[src/rtl/vvalu_cfg_pkg.sv]
// Shared types and helpers for the vectorVectorALU configuration sequencer.
// Byte layout of the firmware table is field-major: index = field*MAX_CHAINS + chain.
package vvalu_cfg_pkg;

    localparam int NUM_FIELDS = 6;
    localparam logic [7:0] IDLE_CONFIG_ID_DEFAULT = 8'hFF;

    typedef enum logic [2:0] {
        FLD_OP         = 3'd0,
        FLD_ADDR_RD    = 3'd1,
        FLD_COND       = 3'd2,
        FLD_CACHE      = 3'd3,
        FLD_CACHE_ADDR = 3'd4,
        FLD_MINICACHE  = 3'd5
    } field_e;

    typedef enum logic [1:0] {
        IDLE   = 2'd0,
        PRE    = 2'd1,
        STREAM = 2'd2,
        POST   = 2'd3
    } state_e;

    function automatic int unsigned byte_index(input int unsigned field,
                                               input int unsigned chain,
                                               input int unsigned max_chains);
        return field * max_chains + chain;
    endfunction

endpackage

[src/rtl/vvalu_config_sequencer_if.sv]
// Host-side bus of the config sequencer: shadow-table writes, load request,
// the configId/configData broadcast bus and the status pulses.
interface vvalu_config_sequencer_if #(
    parameter int ADDR_W = 5
);
    logic              host_wr_en;
    logic [ADDR_W-1:0] host_wr_addr;
    logic [7:0]        host_wr_data;
    logic              start;
    logic [7:0]        configId;
    logic [7:0]        configData;
    logic              busy;
    logic              pending;
    logic              done;
    logic              aborted;
    logic              wr_ignored;

    modport master (
        output host_wr_en, host_wr_addr, host_wr_data, start,
        input  configId, configData, busy, pending, done, aborted, wr_ignored
    );

    modport slave (
        input  host_wr_en, host_wr_addr, host_wr_data, start,
        output configId, configData, busy, pending, done, aborted, wr_ignored
    );
endinterface

[src/rtl/vvalu_cfg_shadow.sv]
// Shadow firmware table: flop array with one synchronous write port and a
// combinational read port; every byte clears on reset.
module vvalu_cfg_shadow #(
    parameter int TOTAL_BYTES = 24,
    parameter int DATA_W      = 8,
    parameter int ADDR_W      = 5
) (
    input  logic              clk,
    input  logic              reset,
    input  logic              wr_en,
    input  logic [ADDR_W-1:0] wr_addr,
    input  logic [DATA_W-1:0] wr_data,
    input  logic [ADDR_W-1:0] rd_addr,
    output logic [DATA_W-1:0] rd_data
);

    logic [DATA_W-1:0] mem [TOTAL_BYTES];

    always_ff @(posedge clk) begin
        if (reset) begin
            for (int i = 0; i < TOTAL_BYTES; i++) begin
                mem[i] <= '0;
            end
        end else if (wr_en) begin
            mem[wr_addr] <= wr_data;
        end
    end

    assign rd_data = (rd_addr < ADDR_W'(TOTAL_BYTES)) ? mem[rd_addr] : '0;

endmodule

[src/rtl/vvalu_config_sequencer.sv]
// Streams the shadow firmware table onto the configId/configData bus of one
// vectorVectorALU, framed by idle IDs so the ALU byte counter starts and ends at 0.
module vvalu_config_sequencer
    import vvalu_cfg_pkg::*;
#(
    parameter int         MAX_CHAINS       = 4,
    parameter logic [7:0] TARGET_CONFIG_ID = 8'd0,
    parameter logic [7:0] IDLE_CONFIG_ID   = IDLE_CONFIG_ID_DEFAULT
) (
    input  logic                     clk,
    input  logic                     reset,
    input  logic                     tracing,
    vvalu_config_sequencer_if.slave  bus
);

    localparam int TOTAL_BYTES = MAX_CHAINS * NUM_FIELDS;
    localparam int ADDR_W      = $clog2(TOTAL_BYTES);
    localparam logic [ADDR_W-1:0] LAST_IDX   = ADDR_W'(TOTAL_BYTES - 1);
    localparam logic [ADDR_W-1:0] ADDR_LIMIT = ADDR_W'(TOTAL_BYTES);

    state_e            state, state_n;
    logic [ADDR_W-1:0] cnt, cnt_n;
    logic              launch, launch_n;
    logic              pending_n;
    logic              abort_n;
    logic              wr_ok;
    logic [7:0]        shadow_rd;

    // Writes are only safe while the table is not being streamed.
    assign wr_ok = bus.host_wr_en && !bus.busy && (bus.host_wr_addr < ADDR_LIMIT);

    vvalu_cfg_shadow #(
        .TOTAL_BYTES (TOTAL_BYTES),
        .DATA_W      (8),
        .ADDR_W      (ADDR_W)
    ) u_shadow (
        .clk     (clk),
        .reset   (reset),
        .wr_en   (wr_ok),
        .wr_addr (bus.host_wr_addr),
        .wr_data (bus.host_wr_data),
        .rd_addr (cnt_n),
        .rd_data (shadow_rd)
    );

    // state tracks the phase visible on the bus; launch is the one-cycle gap
    // between sampling start and showing PRE.
    always_comb begin
        state_n   = state;
        cnt_n     = cnt;
        launch_n  = launch;
        pending_n = bus.pending;
        abort_n   = 1'b0;
        case (state)
            IDLE: begin
                if (launch) begin
                    state_n  = PRE;
                    launch_n = 1'b0;
                end else if (bus.pending) begin
                    if (!tracing) begin
                        state_n   = PRE;
                        pending_n = 1'b0;
                    end
                end else if (bus.start) begin
                    if (tracing) pending_n = 1'b1;
                    else         launch_n  = 1'b1;
                end
            end
            PRE: begin
                if (tracing) begin
                    state_n = IDLE;
                    abort_n = 1'b1;
                end else begin
                    state_n = STREAM;
                    cnt_n   = '0;
                end
            end
            STREAM: begin
                if (tracing) begin
                    state_n = IDLE;
                    abort_n = 1'b1;
                end else if (cnt == LAST_IDX) begin
                    state_n = POST;
                end else begin
                    cnt_n = cnt + 1'b1;
                end
            end
            POST:    state_n = IDLE;
            default: state_n = IDLE;
        endcase
    end

    always_ff @(posedge clk) begin
        if (reset) begin
            state          <= IDLE;
            cnt            <= '0;
            launch         <= 1'b0;
            bus.configId   <= IDLE_CONFIG_ID;
            bus.configData <= 8'd0;
            bus.busy       <= 1'b0;
            bus.pending    <= 1'b0;
            bus.done       <= 1'b0;
            bus.aborted    <= 1'b0;
            bus.wr_ignored <= 1'b0;
        end else begin
            state          <= state_n;
            cnt            <= cnt_n;
            launch         <= launch_n;
            bus.configId   <= (state_n == STREAM) ? TARGET_CONFIG_ID : IDLE_CONFIG_ID;
            bus.configData <= (state_n == STREAM) ? shadow_rd : 8'd0;
            bus.busy       <= (state_n == PRE) || (state_n == STREAM);
            bus.pending    <= pending_n;
            bus.done       <= (state_n == POST);
            bus.aborted    <= abort_n;
            bus.wr_ignored <= bus.host_wr_en && !wr_ok;
        end
    end

endmodule

[src/flat_wrapper.sv]
// flat-port wrapper written by rule: the top's interface ports become plain ports
module vvalu_config_sequencer_flat import vvalu_cfg_pkg::*;
#(
    parameter int         MAX_CHAINS       = 4,
    parameter logic [7:0] TARGET_CONFIG_ID = 8'd0,
    parameter logic [7:0] IDLE_CONFIG_ID   = IDLE_CONFIG_ID_DEFAULT
)
  (clk, reset, tracing, bus_host_wr_en, bus_host_wr_addr, bus_host_wr_data, bus_start, bus_configId, bus_configData, bus_busy, bus_pending, bus_done, bus_aborted, bus_wr_ignored);
  vvalu_config_sequencer_if #(.ADDR_W(5)) bus_i ();
  input  logic clk;
  input  logic reset;
  input  logic tracing;
  input wire logic [$bits(bus_i.host_wr_en)-1:0] bus_host_wr_en;
  input wire logic [$bits(bus_i.host_wr_addr)-1:0] bus_host_wr_addr;
  input wire logic [$bits(bus_i.host_wr_data)-1:0] bus_host_wr_data;
  input wire logic [$bits(bus_i.start)-1:0] bus_start;
  output wire logic [$bits(bus_i.configId)-1:0] bus_configId;
  output wire logic [$bits(bus_i.configData)-1:0] bus_configData;
  output wire logic [$bits(bus_i.busy)-1:0] bus_busy;
  output wire logic [$bits(bus_i.pending)-1:0] bus_pending;
  output wire logic [$bits(bus_i.done)-1:0] bus_done;
  output wire logic [$bits(bus_i.aborted)-1:0] bus_aborted;
  output wire logic [$bits(bus_i.wr_ignored)-1:0] bus_wr_ignored;
  assign bus_i.host_wr_en = bus_host_wr_en;
  assign bus_i.host_wr_addr = bus_host_wr_addr;
  assign bus_i.host_wr_data = bus_host_wr_data;
  assign bus_i.start = bus_start;
  assign bus_configId = bus_i.configId;
  assign bus_configData = bus_i.configData;
  assign bus_busy = bus_i.busy;
  assign bus_pending = bus_i.pending;
  assign bus_done = bus_i.done;
  assign bus_aborted = bus_i.aborted;
  assign bus_wr_ignored = bus_i.wr_ignored;
  vvalu_config_sequencer #(.MAX_CHAINS(MAX_CHAINS), .TARGET_CONFIG_ID(TARGET_CONFIG_ID), .IDLE_CONFIG_ID(IDLE_CONFIG_ID)) u_core (.clk(clk), .reset(reset), .tracing(tracing), .bus(bus_i));
endmodule
[config.mk]
export PLATFORM = asap7
export DESIGN_NAME = vvalu_config_sequencer_flat
export DESIGN_NICKNAME = d
export VERILOG_FILES = /design/src/rtl/vvalu_cfg_pkg.sv /design/src/rtl/vvalu_config_sequencer_if.sv /design/src/rtl/vvalu_cfg_shadow.sv /design/src/rtl/vvalu_config_sequencer.sv /design/src/flat_wrapper.sv
export SDC_FILE = /design/constraint.sdc
export NUM_CORES = 1
export LEC_CHECK = 0
export ABC_AREA = 0
export BUFFER_PORTS_ARGS = -buffer_cell BUFx2_ASAP7_75t_R
export CORE_MARGIN = 1
export CORE_UTILIZATION = 55
export CORNER = WC
export CTS_CLUSTER_DIAMETER = 15
export DETAILED_ROUTE_END_ITERATION = 8
export GPL_ROUTABILITY_DRIVEN = 0
export MAX_ROUTING_LAYER = M5
export PLACE_DENSITY = 0.71
export RECOVER_POWER = 100
export SYNTH_ARGS = -nofsm -noshare
export SYNTH_HDL_FRONTEND = slang
export SYNTH_SLANG_ARGS = --single-unit
[constraint.sdc]
# times in ps, capacitances in fF
create_clock -name clk -period 1220 [get_ports clk]
set_input_delay 183 -clock clk [delete_from_list [all_inputs] [get_ports clk]]
set_output_delay 183 -clock clk [all_outputs]
set_load 2 [all_outputs]
[asap7_excerpts/config.mk]
# From asap7/config.mk (excerpt)
# A value set with ?= is a default, which the design's own settings replace.
export DONT_USE_CELLS          = *x1p*_ASAP7* *xp*_ASAP7*
export DONT_USE_CELLS          += SDF* ICG*
export IO_PLACER_H             ?= M4
export IO_PLACER_V             ?= M5
export PLACE_DENSITY ?= 0.60
export MIN_ROUTING_LAYER       ?= M2
export MIN_CLK_ROUTING_LAYER   ?= M4
export MAX_ROUTING_LAYER       ?= M7
[asap7_excerpts/tech.lef]
# From asap7/lef/asap7_tech_1x_201209.lef (excerpt)
LAYER M2
  TYPE ROUTING ;
  DIRECTION HORIZONTAL ;
  WIDTH 0.018 ;
  PITCH 0.045 0.036 ;
END M2
LAYER M3
  TYPE ROUTING ;
  DIRECTION VERTICAL ;
  PITCH 0.036 ;
  WIDTH 0.018 ;
END M3
LAYER M4
  TYPE ROUTING ;
  DIRECTION HORIZONTAL ;
  PITCH 0.048 ;
  WIDTH 0.024 ;
END M4
LAYER M5
  TYPE ROUTING ;
  DIRECTION VERTICAL ;
  PITCH 0.048 ;
  WIDTH 0.024 ;
END M5
LAYER M6
  TYPE ROUTING ;
  DIRECTION HORIZONTAL ;
  PITCH 0.064 ;
  WIDTH 0.032 ;
END M6
LAYER M7
  TYPE ROUTING ;
  DIRECTION VERTICAL ;
  PITCH 0.064 ;
  WIDTH 0.032 ;
  TYPE ROUTING ;
  DIRECTION VERTICAL ;
END M7
# From asap7/lef/asap7sc7p5t_28_R_1x_220121a.lef (excerpt)
SITE asap7sc7p5t
  CLASS CORE ;
  SIZE 0.054 BY 0.270 ;
END asap7sc7p5t
[asap7_excerpts/setRC.tcl]
# From asap7/setRC.tcl (excerpt)
# kohm/um and fF/um, for estimates until the routed wires are extracted.
set_layer_rc -layer M2 -resistance 4.62311E-02 -capacitance 1.84542E-01
set_layer_rc -layer M3 -resistance 3.63251E-02 -capacitance 1.53955E-01
set_layer_rc -layer M4 -resistance 2.03083E-02 -capacitance 1.89434E-01
set_layer_rc -layer M5 -resistance 1.93005E-02 -capacitance 1.71593E-01
set_layer_rc -layer M6 -resistance 1.18619E-02 -capacitance 1.76146E-01
set_layer_rc -layer M7 -resistance 1.25311E-02 -capacitance 1.47030E-01
set_wire_rc -signal -resistance 3.23151E-02 -capacitance 1.73323E-01
set_wire_rc -clock -resistance 5.13971E-02 -capacitance 1.44549E-01
[asap7_excerpts/cells.lib]
/* Parts of the Liberty data used for synthesis and timing (excerpt, values as in the source). It
   holds, for a selection of cell families, the type with the most instances after synthesis (run
   1). Some cells of the worst setup path after synthesis (run 1) are included. Some of that path's
   arcs have their delay table, in full. Where several tables fit an arc's edges, the slowest sets
   its delay; tables that set no delay on this path are left out. The other tables are samples, cut
   to their first index points. Units and nominal conditions, the same in each file, are given once.
   Other cells, attributes and tables are omitted. */
/* asap7/lib/NLDM/asap7sc7p5t_INVBUF_RVT_SS_nldm_220122.lib.gz */
library (asap7sc7p5t_INVBUF_RVT_SS_nldm_211120) {
  delay_model : table_lookup;
  capacitive_load_unit (1,ff);
  leakage_power_unit : "1pW";
  time_unit : "1ps";
  voltage_unit : "1V";
  nom_temperature : 100;
  nom_voltage : 0.63;
  operating_conditions (PVT_0P63V_100C) {
    process : 1;
    temperature : 100;
    voltage : 0.63;
  }
  lu_table_template (delay_template_7x7_x1) {
    variable_1 : input_net_transition;
    variable_2 : total_output_net_capacitance;
  }
  cell (BUFx2_ASAP7_75t_R) {
    area : 0.0729;
    leakage_power () {
      value : 1885.9;
    }
    pin (Y) {
      direction : output;
      function : "A";
      max_capacitance : 92.16;
      timing () {
        related_pin : "A";
        timing_sense : positive_unate;
        timing_type : combinational;
        cell_rise (delay_template_7x7_x1) {
          index_1 ("5, 10, 20, 40, 80, 160, 320");
          index_2 ("1.44, 2.88, 5.76, 11.52, 23.04, 46.08, 92.16");
          values ( \
            "24.4071, 29.7048, 39.3654, 58.0474, 95.0163, 168.819, 316.285", \
            "26.3042, 31.6256, 41.1868, 59.9505, 96.839, 170.67, 318.201", \
            "29.897, 35.1704, 44.8399, 63.53, 100.531, 174.337, 321.807", \
            "36.702, 41.9959, 51.6744, 70.2806, 107.291, 181.112, 328.579", \
            "46.8935, 52.3365, 62.1418, 80.8792, 117.768, 191.583, 339.081", \
            "60.9308, 66.7068, 76.5867, 95.437, 132.318, 205.994, 353.48", \
            "79.8397, 86.3696, 96.8407, 115.442, 152.355, 226.391, 373.977" \
          );
        }
      }
    }
    pin (A) {
      direction : input;
      capacitance : 0.5065;
      rise_capacitance : 0.5065;
      fall_capacitance : 0.506375;
    }
  }
  cell (INVx1_ASAP7_75t_R) {
    area : 0.04374;
    leakage_power () {
      value : 707.158;
    }
    pin (Y) {
      direction : output;
      function : "!A";
      max_capacitance : 46.08;
    }
    pin (A) {
      direction : input;
      capacitance : 0.578766;
      rise_capacitance : 0.578766;
      fall_capacitance : 0.578112;
    }
  }
}
/* asap7/lib/NLDM/asap7sc7p5t_OA_RVT_SS_nldm_211120.lib.gz */
library (asap7sc7p5t_OA_RVT_SS_nldm_211120) {
  lu_table_template (delay_template_7x7_x1) {
    variable_1 : input_net_transition;
    variable_2 : total_output_net_capacitance;
  }
  cell (OA21x2_ASAP7_75t_R) {
    area : 0.10206;
    leakage_power () {
      value : 2495.68;
    }
    pin (Y) {
      direction : output;
      function : "(A1 * B) + (A2 * B)";
      max_capacitance : 92.16;
    }
    pin (A1) {
      direction : input;
      capacitance : 0.513005;
      rise_capacitance : 0.508331;
      fall_capacitance : 0.513005;
    }
    pin (A2) {
      direction : input;
      capacitance : 0.542924;
      rise_capacitance : 0.542924;
      fall_capacitance : 0.542145;
    }
    pin (B) {
      direction : input;
      capacitance : 0.531608;
      rise_capacitance : 0.531608;
      fall_capacitance : 0.525547;
    }
  }
  cell (OAI21x1_ASAP7_75t_R) {
    area : 0.11664;
    pin (Y) {
      direction : output;
      function : "(!A1 * !A2) + (!B)";
      max_capacitance : 46.08;
      timing () {
        related_pin : "B";
        timing_sense : negative_unate;
        timing_type : combinational;
        when : "(!A1 * A2)";
        cell_rise (delay_template_7x7_x1) {
          index_1 ("5, 10, 20, 40, 80, 160, 320");
          index_2 ("0.72, 1.44, 2.88, 5.76, 11.52, 23.04, 46.08");
          values ( \
            "8.19309, 10.6471, 15.4318, 24.8415, 43.4322, 80.3532, 154.138", \
            "10.0021, 12.4443, 17.2734, 26.6699, 45.2691, 82.1106, 155.905", \
            "13.127, 16.0985, 20.9088, 30.3401, 48.9148, 85.7386, 159.617", \
            "17.3281, 21.4782, 27.9025, 37.7898, 56.5249, 93.3597, 166.807", \
            "22.5273, 28.4069, 37.5461, 51.2348, 71.7405, 108.416, 181.954", \
            "29.4795, 37.3772, 49.853, 68.9782, 97.3954, 139.059, 212.137", \
            "37.8437, 48.1842, 65.2948, 91.8773, 131.752, 189.849, 273.82" \
          );
        }
      }
    }
    pin (A1) {
      direction : input;
      capacitance : 1.02824;
      rise_capacitance : 1.02824;
      fall_capacitance : 1.01848;
    }
    pin (A2) {
      direction : input;
      capacitance : 0.874367;
      rise_capacitance : 0.874367;
      fall_capacitance : 0.872499;
    }
    pin (B) {
      direction : input;
      capacitance : 1.16756;
      rise_capacitance : 1.16664;
      fall_capacitance : 1.16756;
    }
  }
}
/* asap7/lib/NLDM/asap7sc7p5t_SEQ_RVT_SS_nldm_220123.lib */
library (asap7sc7p5t_SEQ_RVT_SS_nldm_220123) {
  power_lut_template (passive_power_template_7x1) {
    variable_1 : input_transition_time;
  }
  cell (DFFHQNx1_ASAP7_75t_R) {
    area : 0.2916;
    leakage_power () {
      value : 3148.24;
    }
    pin (QN) {
      direction : output;
      function : "IQN";
      max_capacitance : 46.08;
    }
    pin (CLK) {
      direction : input;
      capacitance : 0.446638;
      rise_capacitance : 0.446567;
      fall_capacitance : 0.446638;
      internal_power () {
        when : "(!D * !QN)";
        fall_power (passive_power_template_7x1) {
          index_1 ("5, 10, 20");
          values ( \
            "0.451302, 0.449199, 0.445102" \
          );
        }
      }
    }
    pin (D) {
      direction : input;
      capacitance : 0.524726;
      rise_capacitance : 0.524726;
      fall_capacitance : 0.518657;
    }
    ff (IQN,IQNN) {
      clocked_on : "CLK";
      next_state : "!D";
    }
  }
}
-- Yosys cells after proc, flatten, opt, wreduce, memory -nomap -nowiden
Memories as Yosys holds them, arrays and structs flattened. A register that Yosys moved wholly into a read port is not among the register bits.
Cells that the tools add are included.
- bits in registers: 21
- RAM bits: 192
- input bits: 18
- output and inout bits: 21
- memories: 1
- memory list (name ; depth ; bits a word ; rd ports ; clocked after Yosys merged registers in ; wr ports ; RTL line ; source):
    u_core.u_shadow.mem ; 24 ; 8 ; 1 ; 1 ; 24 ; vvalu_cfg_shadow.sv:17 ; logic [DATA_W-1:0] mem [TOTAL_BYTES];
- add/subtract/negate cells: 1
- order comparisons: 2
- equality and inequality tests: 7
- mux-type cells: 27
- bitwise operators: 4
- reductions and logical operators: 12
- operators with widths (kind ; number):
    2-to-1 mux 5 bit ; 4
    2-to-1 mux 8 bit ; 2
    2-to-1 mux 1 bit ; 13
    2-to-1 mux 2 bit ; 6
    < comparator 5 bit, second input constant ; 2
    one-hot mux 5 bit (2 select lines) ; 1
    == test 2 bit, second input constant ; 4
    one-hot mux 2 bit (4 select lines) ; 1
    OR reduction 8 bit ; 1
    adder 5 x 1 -> 5 bit, second input constant ; 1
    == test 5 bit, second input constant ; 1
    == test 2 x 1 -> 1 bit, second input constant ; 2
    NOT 1 bit ; 4
    OR reduction 2 bit ; 2
    logical AND 1 bit ; 3
    OR reduction 3 bit ; 1
    logical NOT 1 bit ; 2
    logical NOT 2 bit ; 1
    AND reduction 2 bit ; 1
    logical OR 1 bit ; 1

-- Logic depth before layout (Yosys ltp)
Gate-level depths: netlist (run 1).
- word-level depth: 8
- depth in mapped cells: 11

-- Hierarchy
From an unflattened synthesis (run 1), not the netlist that was laid out.
- cells, all modules: 1144
- area total of the unflattened synthesis: 154.009 sq um
- modules (own cells, without submodules) (module ; instances ; cells an instance ; area an instance (sq um) ; sequential area each (sq um)):
    vvalu_cfg_shadow ; 1 ; 1028 ; 139.837 ; 55.987
    vvalu_config_sequencer ; 1 ; 116 ; 14.172 ; 6.415

-- Worst setup path before layout (run 1)
OpenSTA, ideal clock, no wires.
- kind: in2reg
- start point: input port reset
- end point: memory u_core.u_shadow.mem[17][5]
- data arrival time: 554.2 ps
- required time: 1191.6 ps
- setup slack: 637.4 ps
- cell stages on the path: 9
- path through: INVx1 > AND2x2 > AND3x1 > AND3x1 > BUFx2 > NAND2x1 > BUFx2 > OAI21x1 > OA21x2
- RTL lines (what ; RTL line ; source):
    from (decl) ; flat_wrapper.sv:11 ; input logic reset;
    to (decl) ; vvalu_cfg_shadow.sv:17 ;

-- The excerpt's cells in the synthesized netlist (run 1)
- instances and area (cell type ; number ; area of all instances (sq um)):
    DFFHQNx1 ; 214 ; 62.402
    OA21x2 ; 179 ; 18.269
    OAI21x1 ; 147 ; 17.146
    BUFx2 ; 105 ; 7.654
    INVx1 ; 77 ; 3.368
    types not in the excerpt (30) ; 440 ; 49.353
    all cells ; 1162 ; 158.193

-- Worst setup path after synthesis (run 1), arc by arc
OpenSTA, ideal clock, no wires.
- kind: in2reg
- input arrival: 183.0 ps
- arc by arc (cell type ; arc ; edge in and out ; input transition (ps) ; fanout ; output load (fF) ; arc delay (ps) ; output arrival (ps)):
    INVx1 ; A->Y ; fall->rise ; 0.0 ; 5 ; 2.52 ; 19.7 ; 202.7
    AND2x2 ; B->Y ; rise->rise ; 39.2 ; 4 ; 1.93 ; 40.9 ; 243.6
    AND3x1 ; C->Y ; rise->rise ; 22.4 ; 4 ; 1.98 ; 47.6 ; 291.2
    AND3x1 ; C->Y ; rise->rise ; 37.7 ; 2 ; 1.43 ; 46.6 ; 337.8
    BUFx2 ; A->Y ; rise->rise ; 30.0 ; 10 ; 5.87 ; 48.6 ; 386.4
    NAND2x1 ; A->Y ; rise->fall ; 47.1 ; 7 ; 7.51 ; 52.1 ; 438.5
    BUFx2 ; A->Y ; fall->fall ; 77.1 ; 10 ; 6.67 ; 65.7 ; 504.2
    OAI21x1 ; B->Y ; fall->rise ; 41.5 ; 1 ; 0.53 ; 16.4 ; 520.6
    OA21x2 ; B->Y ; rise->rise ; 28.3 ; 1 ; 0.52 ; 33.6 ; 554.2
- data arrival time: 554.2 ps
- required time: 1191.6 ps
- setup slack: 637.4 ps

==> results of run 1 <==
-- power breakdown --
group / total (mW) / leakage (nW) / internal [mW] / switching, mW
clock network: 0.149 / 139 / 0.0889 / 0.0602
logic: 0.0251 / 1650 / 0.00909 / 0.0143
registers: 0.169 / 541 / 0.167 / 0.00171
total: 0.344 / 2330 / 0.265 / 0.0762
-- metrics by stage --
stage	instances	instance area, sq um	setup WS, ps	power, mW	hold slack, ps
4_1_cts	1252	162	517	0.344	72.2
3_3_place_gp	1202	154	440	0.200	98.1
2_1_floorplan	1162	158	637	0.197	96.2
5_1_grt	1252	162	284	0.351	66.5
3_5_place_dp	1202	154	439	0.200	98.8
6_report	1252	162	290	0.344	76.8
-- sequential cells by signal, indices dropped and copies added, names as in the netlist --
name / flops
u_core.bus.aborted: 1
u_core.bus.busy: 1
u_core.bus.configData: 8
u_core.bus.configId: 1
u_core.bus.done: 1
u_core.bus.pending: 1
u_core.bus.wr_ignored: 1
u_core.cnt: 5
u_core.launch: 1
u_core.state: 2
u_core.u_shadow.mem: 192
-- placed cells by master (no fill, tap or decap), types with 44 or more instances in the layout --
cell	n
INVx1	77
OR3x1	44
BUFx2	54
DFFHQNx1	214
OAI21x1	147
AO32x1	46
AO21x1	47
OA211x2	94
OA21x2	179
NAND2x1	66
-- final cells by class --
cell class              count  area, sq um
clock buffers              47         7.33
clock inverters             3        0.219
fillers                  1439          121
inverters                  77         3.37
multi-input cells         738         81.0
flip-flops and latches    214         62.4
well taps                 124         3.62
repair buffers             49         3.65
-- per-layer routing --
| layer | vias up | wire [um] | share of wire [%] |
|---|---|---|---|
| M4 | 71 | 411 | 12 |
| M2 | 6135 | 1380 | 40 |
| M3 | 696 | 1610 | 47 |
| M5 | 0 | 43 | 1.3 |
| M7 | - | 0 | 0 |
| M1 | 4095 | - | - |
| M6 | 0 | 0 | 0 |
-- logic make-up after synthesis --
kind of cell | after synthesis
compound gates | 581
flops | 214
xor+xnor | 1
simple gates | 156
buf+inv | 210
-- worst max path at each step --
stage                                       endpoint  cells after the start  slack (ps)             from
after floorplan           u_core.u_shadow.mem[17][5]                      9         637            reset
after global placement      u_core.bus.configData[6]                     10         440          tracing
after detailed placement    u_core.bus.configData[6]                     10         439          tracing
after CTS                   u_core.bus.configData[4]                      9         517  u_core.state[1]
after global routing       u_core.u_shadow.mem[3][1]                      5         284            reset
final                     u_core.u_shadow.mem[19][7]                      5         290            reset
==> reports/qor.csv, run 1 <==
stage,metric,value,unit
status,outcome,"complete, but fails checks",
status,violations,max-slew violations,
place,hpwl,2090,um
critical_path,start_kind,primary input,
final_layout,fin_util,57.1,%
floorplanning,io_pins,39,
yosys,synth_area,158,sq um
yosys,synth_comb_area_leader,compound AO/OA/AOI/OAI gates,
hold_path,hold_depth,2,
detailed_routing,postRouteAntennaNets,0,
power_and_ir_drop,power_density,2130,nW/um^2
clock_network,cts_buffer_depth,3,
critical_path,critPathBufInv,3,
timing,min_period_over_period,76.2,%
floorplanning,die-height,19.0,um
clock_network,cts_root_buffer,BUFx4,
floorplanning,start_util,55.9,%
timing,rsz0062_at_grt,no,
yosys,ys_seq_area_share,39.4,%
yosys,synthSimpleGateAreaFrac,8.84,%
yosys,synth-compound-area-share,42.2,%
critical_path,cp_slowest_cell,BUFx2,
yosys,synth-warning-count,3,
power_and_ir_drop,p_leak,2330,nW
detailed_routing,wl_per_cell,2.75,um
yosys,async_flop_share,0,%
yosys,yosys-top-cells-area,"DFFHQNx1, OA21x2, OAI21x1",
timing,setup_viol,0,
global_route,grt_pass1_wl,5220,um
critical_path,rr_worst_depth,8,
clock_network,cts_hold_buf,0,
yosys,synth-main-ff-cell,DFFHQNx1,
flow_run,drv_cap,0,
detailed_routing,via_count,11000,
global_route,grtUsagem3,21.7,%
critical_path,cp_max_fo,66,
clock_network,cts_resized,0,
yosys,synth_commonest_cells,"DFFHQNx1, OA21x2, OAI21x1",
global_route,use_m2,29.5,%
critical_path,cp-end-kind,flop,
critical_path,cp_cell_sequence,BUFx2 -> BUFx2 -> BUFx2 -> OAI21x1 -> OA21x2,
timing,max-slew-margin-rel,-63.3,%
critical_path,r2r-start,u_core.state[1],
timing,clock_skew,10.7,ps
floorplanning,coreArea,283,sq um
yosys,synth.distinct_cells,35,
critical_path,cp.required,1352,ps
timing,hold_violations,0,
hold_path,hold_end,u_core.bus.aborted,
floorplanning,dieArea,359,sq um
timing,drv_slew,253,
critical_path,path_class,in2reg,
yosys,synth_top_area_cell,DFFHQNx1,
hold_path,holdCritPathClass,in2reg,
clock_network,clock_latency,146,ps
yosys,ys_ff_latch,214,
critical_path,rr_endpoint,u_core.bus.configData[7],
final_layout,synthToLayoutAreaGrowth,2.13,%
yosys,synthCells,1162,
yosys,synth.avg_cell_area,0.136,sq um
clock_network,cts_buffers,27,
clock_network,clock_sinks,214,
clock_network,cts_tree,done,
detailed_routing,drt_first_pass_iters,5,
global_route,grt_max_degree,98,
critical_path,worstPathArrival,1062,ps
hold_path,min_from,tracing,
power_and_ir_drop,ir_drop,1.03,mV
critical_path,crit_top_cell,BUFx2,
timing,finalSetupTns,0,ps
yosys,synth_fa_ha_area_share,0,%
timing,post-route-min-period,930,ps
detailed_routing,drtIter0Drc,351,
global_route,busiest_layer,M2,
timing,timing.fmax,1.08,GHz
clock_network,cts_setup_buffers,0,
critical_path,critPathMaxStageDelay,283,ps
final_layout,diodes,0,
yosys,synth.net_count,1180,
place,io_buffer_count,38,
final_layout,drive_gt1_share,35.3,%
global_route,grtUsageTotal,14.7,%
timing,worst_pin_slew,522,ps
critical_path,r2r_slack,391,ps
clock_network,clkTransAtPathRegs,23,ps
detailed_routing,drt_wl_total,3440,um
yosys,synth.most_common_cell,DFFHQNx1,
yosys,synthDominantCellAreaShare,39.4,%
detailed_routing,drc,0,
global_route,grt_pass1_vias,9231,
critical_path,cpLargestDelayFamily,buffers and inverters,
global_route,m4_usage,2.38,%
final_layout,final_nets,1125,
yosys,synth_xor_area_share,0.111,%
clock_network,htree_levels,1,
floorplanning,die_w,19.0,um
global_route,grt_overflow,0,
detailed_routing,routed_via_density,8.78,
floorplanning,rows,62,
Note: power is estimated with default switching activity, not from simulation.
==> run 2: changes to the inputs <==
==> constraint.sdc (replaced) <==
# times in ps, capacitances in fF
create_clock -name clk -period 860 [get_ports clk]
set_input_delay 129 -clock clk [delete_from_list [all_inputs] [get_ports clk]]
set_output_delay 129 -clock clk [all_outputs]
set_load 2 [all_outputs]
==> run 2 against run 1 <==
The flow still finishes with violations (max-slew violations). Die area stayed put. Global-route usage hardly changed. Critical path depth is 3 higher. Total power is 32% higher. Combinational power is 38% higher.
==> reports/qor.csv, run 2 (synthesized netlist as in run 1, its figures left out) <==
stage,metric,value,unit,change
power_and_ir_drop,ir_drop,1.56,mV,+51%
detailed_routing,drt_wl_total,3440,um,about the same
detailed_routing,wl_m3,1630,um,+1.1%
detailed_routing,wl_m4,331,um,-19%
timing,clock_skew,13.1,ps,+2.32 ps
floorplanning,die-height,19.0,um,unchanged
final_layout,largest_reg_flops,192,,unchanged
critical_path,rr_worst_depth,8,,unchanged
timing,finalSetupTns,0,ps,unchanged
power_and_ir_drop,p_sw,0.103,mW,+36%
global_route,grtUsageTotal,14.7,%,+0.039 points
floorplanning,io_pins,39,,unchanged
detailed_routing,routed_via_density,8.79,,about the same
final_layout,top_regs,"u_core.u_shadow.mem: 192 flops, u_core.bus.configData: 8 flops, u_core.cnt: 5 flops",,
global_route,grt_pass1_vias,9262,,+0.34%
final_layout,final_nets,1127,,+0.18%
timing,drv_slew,64,,-75%
hold_path,holdCritPathClass,in2reg,,
flow_run,drv_cap,0,,unchanged
detailed_routing,drt_first_pass_iters,4,,-1
final_layout,drive_gt1_share,34.9,%,-0.38 points
timing,max-slew-margin-rel,-62.0,%,+1.3 points
detailed_routing,wl_per_cell,2.76,um,+0.37%
floorplanning,coreArea,283,sq um,unchanged
floorplanning,dieArea,359,sq um,unchanged
detailed_routing,via_count,11000,,-0.33%
power_and_ir_drop,clockPowerShare,39.5,%,-3.9 points
status,outcome,"complete, but fails checks",,
power_and_ir_drop,power_density,2840,nW/um^2,+33%
power_and_ir_drop,p_leak,2310,nW,-0.91%
clock_network,cts_buffers,27,,unchanged
place,io_buffer_count,38,,unchanged
final_layout,synthToLayoutAreaGrowth,1.35,%,
timing,setup_viol,0,,unchanged
final_layout,diodes,0,,unchanged
power_and_ir_drop,switching_share,22.7,%,+0.56 points
hold_path,hold_depth,2,,unchanged
clock_network,cts_root_buffer,BUFx4,,
timing,worst_pin_slew,518,ps,-4.04 ps
final_layout,regArea,62.4,sq um,unchanged
critical_path,cp.required,989,ps,-363 ps
power_and_ir_drop,power.share.sequential,52.8,%,+3.5 points
critical_path,start_kind,flop,,
global_route,grt_overflow,0,,unchanged
clock_network,clock_latency,144,ps,-2 ps
power_and_ir_drop,power,0.455,mW,+32%
clock_network,clkTransAtPathRegs,24,ps,about the same
detailed_routing,drtIter0Drc,401,,+14%
clock_network,cts_tree,done,,
timing,min_period_over_period,89.5,%,
floorplanning,rows,62,,unchanged
critical_path,cp_max_fo,35,,-47%
final_layout,layout_common_cells,"DFFHQNx1, OA21x2, OAI21x1",,
timing,timing.fmax,1.30,GHz,
clock_network,clock_sinks,214,,unchanged
power_and_ir_drop,combPwrFrac,7.6,%,+0.3 points
critical_path,worstPathArrival,899,ps,-163 ps
power_and_ir_drop,intPower,0.349,mW,+32%
place,place_ws,166,ps,-273 ps
timing,post-route-min-period,770,ps,
final_layout,layout_commonest_cell,DFFHQNx1,,
detailed_routing,drt-m2-wl,1430,um,+4.1%
detailed_routing,postRouteAntennaNets,0,,unchanged
critical_path,path_class,reg2reg,,
global_route,grt_max_degree,86,,-12%
clock_network,cts_hold_buf,0,,unchanged
floorplanning,start_util,55.9,%,unchanged
final_layout,top_register,u_core.u_shadow.mem,,
timing,setup_slack,90.3,ps,-200 ps
detailed_routing,drc,0,,unchanged
final_layout,multi_input_area,81.0,sq um,about the same
critical_path,cp-end-kind,flop,,
clock_network,htree_levels,1,,unchanged
status,violations,max-slew violations,,
floorplanning,die_w,19.0,um,unchanged
timing,rsz0062_at_grt,no,,
timing,hold_violations,0,,unchanged
clock_network,cts_buffer_depth,3,,unchanged
clock_network,cts_resized,0,,unchanged
clock_network,cts_setup_buffers,0,,unchanged
place,hpwl,2070,um,-1.1%
final_layout,fillers,1450,,+0.76%
global_route,grt_pass1_wl,5280,um,+1.2%
## run 2: final cells by class
cell class	instances	share of cell area, %
Sequential cell	214	38.9
Clock buffer	42	3.71
Multi-Input combinational cell	738	50.5
Inverter	77	2.10
Tap cell	124	2.26
Timing Repair Buffer	51	2.46
Clock inverter	1	0.0455
## run 2: path summary, 6_finish.rpt
kind / startpoint / endpoint / slack [ps]
min: tracing / u_core.bus.aborted / 25
max reg2reg: u_core.state[0] / u_core.bus.configData[7] / 90
min reg2reg: u_core.u_shadow.mem[6][0] / u_core.u_shadow.mem[6][0] / 99
max: u_core.state[0] / u_core.bus.configData[7] / 90
## run 2: routing by layer
layer / track usage [%] / share of wire, % / up-vias
M3: 21.7 / 47 / 601
M7: - / 0 / -
M1: - / - / 4091
M5: 1.32 / 1.4 / 0
M4: 2.20 / 9.6 / 60
M2: 29.8 / 42 / 6209
M6: - / 0 / 0
## run 2: power groups by stage
stage	Combinational, mW	Sequential (mW)	Clock [mW]
final	0.0347	0.240	0.180
after global routing	0.0363	0.240	0.188
after CTS	0.0347	0.240	0.180
after detailed placement	0.0346	0.248	0
after global placement	0.0345	0.248	0
after floorplan	0.0309	0.247	0
## run 2: per-stage QoR
stage | util [%] | cell area [sq um] | instances | hold WS (ps)
after floorplan | - | 158 | 1162 | 96.2
after global placement | 54.6 | 154 | 1204 | 97.6
after detailed placement | 54.6 | 154 | 1204 | 98.6
after CTS | 56.7 | 160 | 1247 | 22.3
after global routing | 56.7 | 160 | 1247 | 18.0
final | 56.7 | 160 | 1247 | 24.6
## run 2: worst max-delay path, stage by stage, from the launching register on
cell      delay [ps]
DFFHQNx1         144
XOR2x1            71
AO21x1           143
BUFx2            133
OA211x2           68
AOI211x1          17
OR3x1             58
AO32x1            53
AO32x1            48
==> run 3: changes to the inputs <==
--- a/config.mk
+++ b/config.mk
@@ -8,13 +8,13 @@
 export ABC_AREA = 0
 export BUFFER_PORTS_ARGS = -buffer_cell BUFx2_ASAP7_75t_R
 export CORE_MARGIN = 1
-export CORE_UTILIZATION = 55
+export CORE_UTILIZATION = 45
 export CORNER = WC
 export CTS_CLUSTER_DIAMETER = 15
 export DETAILED_ROUTE_END_ITERATION = 8
 export GPL_ROUTABILITY_DRIVEN = 0
 export MAX_ROUTING_LAYER = M5
-export PLACE_DENSITY = 0.71
+export PLACE_DENSITY = 0.6
 export RECOVER_POWER = 100
 export SYNTH_ARGS = -nofsm -noshare
 export SYNTH_HDL_FRONTEND = slang
==> run 3 against run 2 <==
The flow still finishes with violations (max-slew violations). Critical path depth did not move. Total power rose by 4.3%. Final cell count rose by 1.7%. Non-clock buffer count is the same. Critical endpoint unchanged. Largest cell class unchanged.
==> reports/qor.csv, run 3 (synthesized netlist as in run 1, its figures left out) <==
stage,metric,value,unit,change
status,outcome,"complete, but fails checks",,
status,violations,max-slew violations,,
final_layout,largest_reg_flops,192,,unchanged
floorplanning,io_pins,39,,unchanged
clock_network,clkTransAtPathRegs,23,ps,about the same
detailed_routing,wl_per_cell,2.88,um,+4.4%
detailed_routing,wl_m4,300,um,-9.4%
final_layout,synthToLayoutAreaGrowth,2.15,%,
detailed_routing,drt_first_pass_iters,4,,unchanged
final_layout,top_regs,"u_core.u_shadow.mem: 192 flops, u_core.bus.configData: 8 flops, u_core.cnt: 5 flops",,
power_and_ir_drop,power_density,2930,nW/um^2,+3.5%
final_layout,top_register,u_core.u_shadow.mem,,
timing,max-slew-margin-rel,-103,%,-41 points
clock_network,cts_resized,0,,unchanged
global_route,grt_pass1_wl,5460,um,+3.4%
clock_network,clock_latency,146,ps,+2 ps
clock_network,cts_tree,done,,
detailed_routing,drt-m2-wl,1570,um,+9.6%
detailed_routing,wl_m3,1710,um,+5.4%
place,placed_cell_area,155,sq um,+0.25%
critical_path,cp.required,999,ps,+9 ps
timing,hold_violations,0,,unchanged
critical_path,cp-end-kind,flop,,
timing,setup_viol,0,,unchanged
timing,finalSetupTns,0,ps,unchanged
floorplanning,rows,69,,+11%
critical_path,start_kind,flop,,
timing,min_period_over_period,90.2,%,+0.74 points
global_route,grt_pass1_vias,9355,,+1.0%
global_route,grt_max_degree,77,,-10%
final_layout,fillers,1737,,+20%
power_and_ir_drop,ir_drop,0.887,mV,-43%
detailed_routing,drtIter0Drc,326,,-19%
detailed_routing,highest_layer,M5,,
floorplanning,die_w,20.7,um,+9.4%
detailed_routing,postRouteAntennaNets,0,,unchanged
final_layout,final_nets,1128,,+0.089%
timing,worst_pin_slew,651,ps,+132 ps
global_route,grtUsageTotal,13.0,%,-1.7 points
timing,post-route-min-period,776,ps,+6.33 ps
detailed_routing,via_count,11000,,+0.47%
clock_network,cts_setup_buffers,0,,unchanged
timing,timing.fmax,1.29,GHz,-0.82%
critical_path,worstPathArrival,915,ps,+16 ps
hold_path,holdCritPathClass,in2reg,,
clock_network,cts_root_buffer,BUFx4,,
clock_network,cts_buffers,28,,+3.7%
critical_path,r2r_slack,84,ps,-6 ps
timing,clock_skew,11.1,ps,-1.98 ps
detailed_routing,drt_wl_total,3650,um,+6.2%
final_layout,layout_common_cells,"DFFHQNx1, OA21x2, OAI21x1",,
final_layout,drive_gt1_share,35.4,%,+0.49 points
floorplanning,die-height,20.7,um,+9.4%
floorplanning,start_util,45.4,%,-10 points
place,hpwl,2210,um,+7.0%
final_layout,finalInstanceArea,162,sq um,+0.79%
flow_run,drv_cap,0,,unchanged
clock_network,htree_levels,1,,unchanged
clock_network,cts_buffer_depth,3,,unchanged
critical_path,path_class,reg2reg,,
floorplanning,dieArea,431,sq um,+20%
detailed_routing,drc,0,,unchanged
global_route,grt_overflow,0,,unchanged
floorplanning,coreArea,348,sq um,+23%
timing,rsz0062_at_grt,no,,
final_layout,diodes,0,,unchanged
clock_network,clock_sinks,214,,unchanged
power_and_ir_drop,power,0.474,mW,+4.3%
clock_network,cts_hold_buf,0,,unchanged
place,io_buffer_count,38,,unchanged
timing,drv_slew,138,,+120%
detailed_routing,routed_via_density,8.69,,-1.2%
critical_path,cp_max_fo,55,,+57%
final_layout,layout_commonest_cell,DFFHQNx1,,
power_and_ir_drop,p_leak,2320,nW,+0.57%
run 3: per-stage QoR:
stage / util [%] / cells / setup slack [ps] / hold WS [ps]
floorplan: - / 1162 / 331 / 96.2
global placement: 44.5 / 1218 / 155 / 98.2
detailed placement: 44.5 / 1218 / 152 / 98.7
CTS: 46.5 / 1268 / 145 / 17.3
global route: 46.4 / 1268 / 58.9 / 14.3
finish: 46.4 / 1268 / 84.0 / 23.1
run 3: final cells by class:
type | instances | area (sq um) | share of cell area [%]
multi-input cells | 738 | 81.0 | 50.1
flip-flops and latches | 214 | 62.4 | 38.6
clock buffers | 49 | 6.93 | 4.29
well taps | 138 | 4.02 | 2.49
repair buffers | 51 | 3.82 | 2.36
inverters | 77 | 3.37 | 2.08
clock inverters | 1 | 0.0729 | 0.0451
run 3: critical path, cell delays in order, from the launching register on:
cell and delay [ps]:
DFFHQNx1 138, XOR2x1 71, AO21x2 104, OAI21x1 40
BUFx3 123, AOI211x1 86, OR3x1 58, AO32x1 52
AO32x1 48
run 3: layer usage:
layer	track usage, %	vias to the layer above
M6	-	0
M5	1.51	0
M4	1.65	75
M2	26.3	6260
M1	-	4099
M3	19.1	579
M7	-	-
run 3: report_power, final:
group | leakage [nW] | switching [mW] | internal (mW)
Combinational | 1660 | 0.0205 | 0.0128
Clock | 125 | 0.0843 | 0.115
Sequential | 541 | 0.00247 | 0.237
Total | 2320 | 0.107 | 0.365
run 3: worst paths after layout:
path,from,to,cells after the start
setup / recovery,u_core.state[0],u_core.bus.configData[7],8
hold / removal,tracing,u_core.bus.aborted,2
setup reg to reg,u_core.state[0],u_core.bus.configData[7],8
hold reg to reg,u_core.u_shadow.mem[10][0],u_core.u_shadow.mem[10][0],2
